[src/rtl/seq_divider_pkg.sv]
// rtl/seq_divider_pkg.sv - shared types and constants for the sequential divider
package seq_div_pkg;

  typedef enum logic [1:0] {
    IDLE = 2'd0,
    RUN  = 2'd1,
    DONE = 2'd2
  } div_state_t;

  // Defaults match the 2x2 multiplier family: 4-bit product, 2-bit operand
  localparam int DEF_DW = 4;
  localparam int DEF_VW = 2;

  // Fill bit for the quotient reported on a zero divisor (all ones)
  localparam logic DBZ_Q_FILL = 1'b1;

endpackage

[src/rtl/seq_divider_if.sv]
// rtl/seq_divider_if.sv - operand/result handshake bundle for the sequential divider
interface seq_divider_if
  import seq_div_pkg::*;
#(
  parameter int DW = DEF_DW,
  parameter int VW = DEF_VW
);

  logic          in_valid;
  logic          in_ready;
  logic [DW-1:0] dividend;
  logic [VW-1:0] divisor;
  logic          out_valid;
  logic          out_ready;
  logic [DW-1:0] quotient;
  logic [VW-1:0] remainder;
  logic          div_by_zero;

  modport master (
    output in_valid, dividend, divisor, out_ready,
    input  in_ready, out_valid, quotient, remainder, div_by_zero
  );

  modport slave (
    input  in_valid, dividend, divisor, out_ready,
    output in_ready, out_valid, quotient, remainder, div_by_zero
  );

endinterface

[src/rtl/seq_divider_div_step.sv]
// rtl/seq_divider_div_step.sv - one combinational restoring division step
module div_step #(
  parameter int VW = 2
) (
  input  logic [VW:0]   r_in,
  input  logic [VW-1:0] d_in,
  input  logic          bit_in,
  output logic [VW:0]   r_out,
  output logic          q_bit
);

  logic [VW:0] trial;
  logic [VW:0] d_ext;
  logic        unused_r_msb;

  // The partial remainder never carries into its top bit, so only the low VW bits shift up
  assign trial        = {r_in[VW-1:0], bit_in};
  assign d_ext        = {1'b0, d_in};
  assign unused_r_msb = r_in[VW];

  // Subtract the divisor only when the trial value covers it; otherwise keep the trial value
  always_comb begin
    q_bit = 1'b0;
    r_out = trial;
    if (trial >= d_ext) begin
      q_bit = 1'b1;
      r_out = trial - d_ext;
    end
  end

endmodule

[src/rtl/seq_divider.sv]
// rtl/seq_divider.sv - iterative restoring radix-2 unsigned divider with valid/ready on both sides
module seq_divider
  import seq_div_pkg::*;
#(
  parameter int DW = DEF_DW,
  parameter int VW = DEF_VW
) (
  input logic          clk,
  input logic          rst_n,
  seq_divider_if.slave bus
);

  localparam int CW = $clog2(DW + 1);

  div_state_t    state;
  logic [DW-1:0] q_reg;
  logic [VW-1:0] d_reg;
  logic [VW:0]   r_reg;
  logic [CW-1:0] count;

  logic          in_ready_r;
  logic          out_valid_r;
  logic [DW-1:0] quot_r;
  logic [VW-1:0] rem_r;
  logic          dbz_r;

  logic [VW:0]   r_next;
  logic          q_bit;
  logic [DW-1:0] q_next;

  div_step #(.VW(VW)) u_step (
    .r_in   (r_reg),
    .d_in   (d_reg),
    .bit_in (q_reg[DW-1]),
    .r_out  (r_next),
    .q_bit  (q_bit)
  );

  // Dividend bits leave at the MSB while quotient bits enter at the LSB
  assign q_next = (q_reg << 1) | DW'(q_bit);

  assign bus.in_ready    = in_ready_r;
  assign bus.out_valid   = out_valid_r;
  assign bus.quotient    = quot_r;
  assign bus.remainder   = rem_r;
  assign bus.div_by_zero = dbz_r;

  // Control FSM and datapath; handshake flags are registered next to the state they decode
  always_ff @(posedge clk or negedge rst_n) begin
    if (!rst_n) begin
      state       <= IDLE;
      q_reg       <= '0;
      d_reg       <= '0;
      r_reg       <= '0;
      count       <= '0;
      in_ready_r  <= 1'b1;
      out_valid_r <= 1'b0;
      quot_r      <= '0;
      rem_r       <= '0;
      dbz_r       <= 1'b0;
    end else begin
      case (state)
        IDLE: begin
          if (bus.in_valid && in_ready_r) begin
            q_reg      <= bus.dividend;
            d_reg      <= bus.divisor;
            r_reg      <= '0;
            in_ready_r <= 1'b0;
            if (bus.divisor == '0) begin
              state       <= DONE;
              out_valid_r <= 1'b1;
              quot_r      <= {DW{DBZ_Q_FILL}};
              rem_r       <= '0;
              dbz_r       <= 1'b1;
            end else begin
              state <= RUN;
              count <= CW'(DW);
            end
          end
        end
        RUN: begin
          q_reg <= q_next;
          r_reg <= r_next;
          count <= count - CW'(1);
          if (count == CW'(1)) begin
            state       <= DONE;
            out_valid_r <= 1'b1;
            quot_r      <= q_next;
            rem_r       <= r_next[VW-1:0];
            dbz_r       <= 1'b0;
          end
        end
        DONE: begin
          if (bus.out_ready) begin
            state       <= IDLE;
            out_valid_r <= 1'b0;
            in_ready_r  <= 1'b1;
          end
        end
        default: begin
          state       <= IDLE;
          out_valid_r <= 1'b0;
          in_ready_r  <= 1'b1;
        end
      endcase
    end
  end

endmodule

[src/flat_wrapper.sv]
// flat-port wrapper written by rule: the top's interface ports become plain ports
module seq_divider_flat import seq_div_pkg::*;
#(
  parameter int DW = DEF_DW,
  parameter int VW = DEF_VW
)
  (clk, rst_n, bus_in_valid, bus_dividend, bus_divisor, bus_out_ready, bus_in_ready, bus_out_valid, bus_quotient, bus_remainder, bus_div_by_zero);
  seq_divider_if #(.DW(DW), .VW(VW)) bus_i ();
  input logic clk;
  input logic rst_n;
  input wire logic [$bits(bus_i.in_valid)-1:0] bus_in_valid;
  input wire logic [$bits(bus_i.dividend)-1:0] bus_dividend;
  input wire logic [$bits(bus_i.divisor)-1:0] bus_divisor;
  input wire logic [$bits(bus_i.out_ready)-1:0] bus_out_ready;
  output wire logic [$bits(bus_i.in_ready)-1:0] bus_in_ready;
  output wire logic [$bits(bus_i.out_valid)-1:0] bus_out_valid;
  output wire logic [$bits(bus_i.quotient)-1:0] bus_quotient;
  output wire logic [$bits(bus_i.remainder)-1:0] bus_remainder;
  output wire logic [$bits(bus_i.div_by_zero)-1:0] bus_div_by_zero;
  assign bus_i.in_valid = bus_in_valid;
  assign bus_i.dividend = bus_dividend;
  assign bus_i.divisor = bus_divisor;
  assign bus_i.out_ready = bus_out_ready;
  assign bus_in_ready = bus_i.in_ready;
  assign bus_out_valid = bus_i.out_valid;
  assign bus_quotient = bus_i.quotient;
  assign bus_remainder = bus_i.remainder;
  assign bus_div_by_zero = bus_i.div_by_zero;
  seq_divider #(.DW(DW), .VW(VW)) u_core (.clk(clk), .rst_n(rst_n), .bus(bus_i));
endmodule
[config.mk]
export PLATFORM = asap7
export DESIGN_NAME = seq_divider_flat
export DESIGN_NICKNAME = d
export VERILOG_FILES = /design/src/rtl/seq_divider_pkg.sv /design/src/rtl/seq_divider_if.sv /design/src/rtl/seq_divider_div_step.sv /design/src/rtl/seq_divider.sv /design/src/flat_wrapper.sv
export SDC_FILE = /design/constraint.sdc
export NUM_CORES = 1
export LEC_CHECK = 0
export BUFFER_PORTS_ARGS = -buffer_cell BUFx2_ASAP7_75t_R
export CAP_MARGIN = 30
export CORE_ASPECT_RATIO = 0.7
export CORE_UTILIZATION = 50
export CORNER = BC
export CTS_CLUSTER_SIZE = 28
export DETAILED_ROUTE_END_ITERATION = 8
export GPL_ROUTABILITY_DRIVEN = 0
export PLACE_DENSITY = 0.73
export SLEW_MARGIN = 20
export SYNTH_ARGS = -nofsm -noshare
export SYNTH_HDL_FRONTEND = slang
export SYNTH_SLANG_ARGS = --single-unit
[constraint.sdc]
# times in ps, capacitances in fF
create_clock -name clk -period 231 [get_ports clk]
set_input_delay 34.65 -clock clk [delete_from_list [all_inputs] [get_ports clk]]
set_output_delay 34.65 -clock clk [all_outputs]
set_load 1 [all_outputs]
==> key figures <==
Global route
  – Total track usage: 0.0665
  – Global-route wire length before repair: around 530 um
  – Largest net degree at the start of global routing: 23
  – GR Overflow Total: 0
  – Vias in the first global route: approximately 1200

Clock network
  – Post-CTS Setup Bufs: 0
  – Root buf cell: BUFx2
  – CTS Buf Count: 3
  – PostCTS Resize Cnt: 0
  – Longest Clk Path Bufs: 2
  – CTS H-tree lvls: 1
  – Clock transition at path regs: around 28 ps
  – Hold buffer count at cts: 0
  – Skew-Pair Late Insertion Delay: approximately 36 ps
  – TritonCTS clock tree: done
  – CTS sink cnt: 22

Placed design
  – DP Wirelength: ~230 um
  – Port-buffer cells: 18
  – Pre-CTS setup slack: around 47 ps

Flow run
  – Maxcap violations: 0

Floorplanning
  – Die Span X: 9.02 um
  – DIE AREA: between 60 and 70 um2
  – Row count: 17
  – I/O pin count: 19
  – Core ar.: around 32 um2
  – Chip Height: about 7 um
  – Initial core utilization: 0.540

Layout
  – Antenna Cells: 0
  – Area grow syn2layout: 19.7%
  – Final #Nets: ~170
  – Share of layout cells above drive strength 1: 0.316

Synth
  – Post-synthesis sequential area ratio: 0.483
  – Post-synth top cells: DFFASRHQNx1, INVx1, AOI21x1
  – Cells after synthesis: about 120
  – Synthesized area: 17.3 um2
  – Async set-reset flop share out of synthesis: 1.00
  – Primary FF master, synth: DFFASRHQNx1
  – Number of synthesized register bits: 22
  – Post-synth cell types: 28
  – Synth area leaders: DFFASRHQNx1, AOI21x1, INVx1
  – Syn Area/Cell: 0.148 um2
  – Most frequent cell after synthesis: DFFASRHQNx1
  – Yosys top cell by area: DFFASRHQNx1
  – Synth Warn #: 1
  – Share of the synthesized area in the top cell type: 0.483

Critical path
  – Critical Path Source Type: register
  – Worst Path Max Fanout: 13
  – Crit Path Category: register to register
  – CP arrival: 214 ps
  – CP Data Required Time: 257 ps
  – Crit. End Element: register

Route
  – Drt drc: 0
  – DR pass1 iterations: 3
  – DRT antenna net count: 0
  – Via count: 1189
  – Iteration-0 DRC Markers: 23
  – Drt total wl: 299 um
  – WL per Instance: about 1.6 um
  – Via density: between 6 and 7

STA
  – Minimum clock period: 188 ps
  – Final Max Tran Viols: 0
  – Final Skew: 3.01 ps
  – Relative slew slack: 0.756
  – Worst-Margin Slew: roughly 78 ps
  – Setup TNS Final: 0 ps
  – Fmax: between 5 and 6 GHz
  – Setup slack after layout: ~43 ps
  – Hold Vio Cnt, Final: 0
  – Final setup fails: 0
  – Period utilization: 0.813
  – Unrepaired setup endpoints after global routing: no

Power and ir drop
  – Power Total: between 0.8 and 0.9 mW
  – Peak supply drop: slightly above 8 mV
  – Power density over the cells: just over 40000 nW/um2
  – Leak pwr: between 9 and 10 nW

Outcome
  – Status: complete, no violations

Worst hold path
  – Min-delay worst type: input pin to async pin
layer usage:
metal | vias to the layer above | GRT usage | routed length, um
M1 | 460 | - | -
M6 | 0 | 0 | 0
M4 | 13 | 0.0293 | 31
M7 | - | 0 | 0
M5 | 0 | 0.0199 | 10
M2 | 645 | 0.169 | 121
M3 | 71 | 0.113 | 135
power breakdown:
group	switching, mW	total [mW]	leakage (nW)	internal (mW)
Sequential	0.0797	0.323	2.61	0.243
Combinational	0.215	0.428	7.08	0.213
Clock	0.0452	0.0824	0.283	0.0372
kinds of logic (layout without fill, tap and decap cells):
family                    Yosys count  in the layout  share of synthesized area
buffers and inverters              20             40                     0.0617
other                               1             22                    0.00253
and+or+nand+nor                    34             34                      0.186
AOI/OAI and AO/OA                  38             38                      0.247
DFF                                22             22                      0.483
xor gates and xnor gates            2              2                     0.0194
cell type report:
class / instances / area (um2)
fillers: 186 / 11.3
repair buffers: 18 / 1.31
flip-flops and latches: 22 / 8.34
multi-input cells: 74 / 7.81
clock buffers: 4 / 0.394
tie cells: 22 / 0.962
inverters: 18 / 0.846
well taps: 34 / 0.991
final timing paths:
kind | startpoint | end | slack (ps) | cells after the start
max | u_core.state[1] | u_core.bus.quotient[0] | 43 | 4
max in group asynchronous | rst_n | u_core.bus.in_ready | 189 | 1
min reg2reg | u_core.bus.quotient[1] | u_core.bus.quotient[1] | 40 | 1
min in group clk | bus_dividend[0] | u_core.q_reg[0] | 10 | 3
min | rst_n | u_core.bus.quotient[3] | 4 | 1
max reg2reg | u_core.state[1] | u_core.bus.quotient[0] | 43 | 4
critical path, cell delays in order, from the launching register on:
cell         delay, ps
DFFASRHQNx1         77
AND2x2              36
OA211x2             35
NAND2x1             11
OA21x2              16
layout by cell type (no fill, tap or decap), drive strengths merged, types with 2 or more instances in the layout:
| cell type | instances |
|---|---|
| AND2 | 6 |
| DFFASRHQN | 22 |
| NOR2 | 4 |
| AOI211 | 2 |
| AND3 | 7 |
| TIEHI | 22 |
| NAND2 | 7 |
| AOI21 | 10 |
| AND4 | 6 |
| INV | 18 |
| OA211 | 6 |
| OA21 | 5 |
| BUF | 22 |
| OAI21 | 4 |
| AO21 | 10 |
per-stage QoR:
step / cells / hold WS (ps) / cell area (um2) / util
after floorplan: 138 / 8.86 / 18.2 / -
after global placement: 188 / 39.1 / 20.3 / 0.634
after detailed placement: 188 / 39.6 / 20.3 / 0.634
after CTS: 192 / 5.13 / 20.7 / 0.646
after global routing: 192 / 3.48 / 20.7 / 0.646
final: 192 / 4.25 / 20.7 / 0.646
Note: power is estimated with default switching activity, not from simulation.
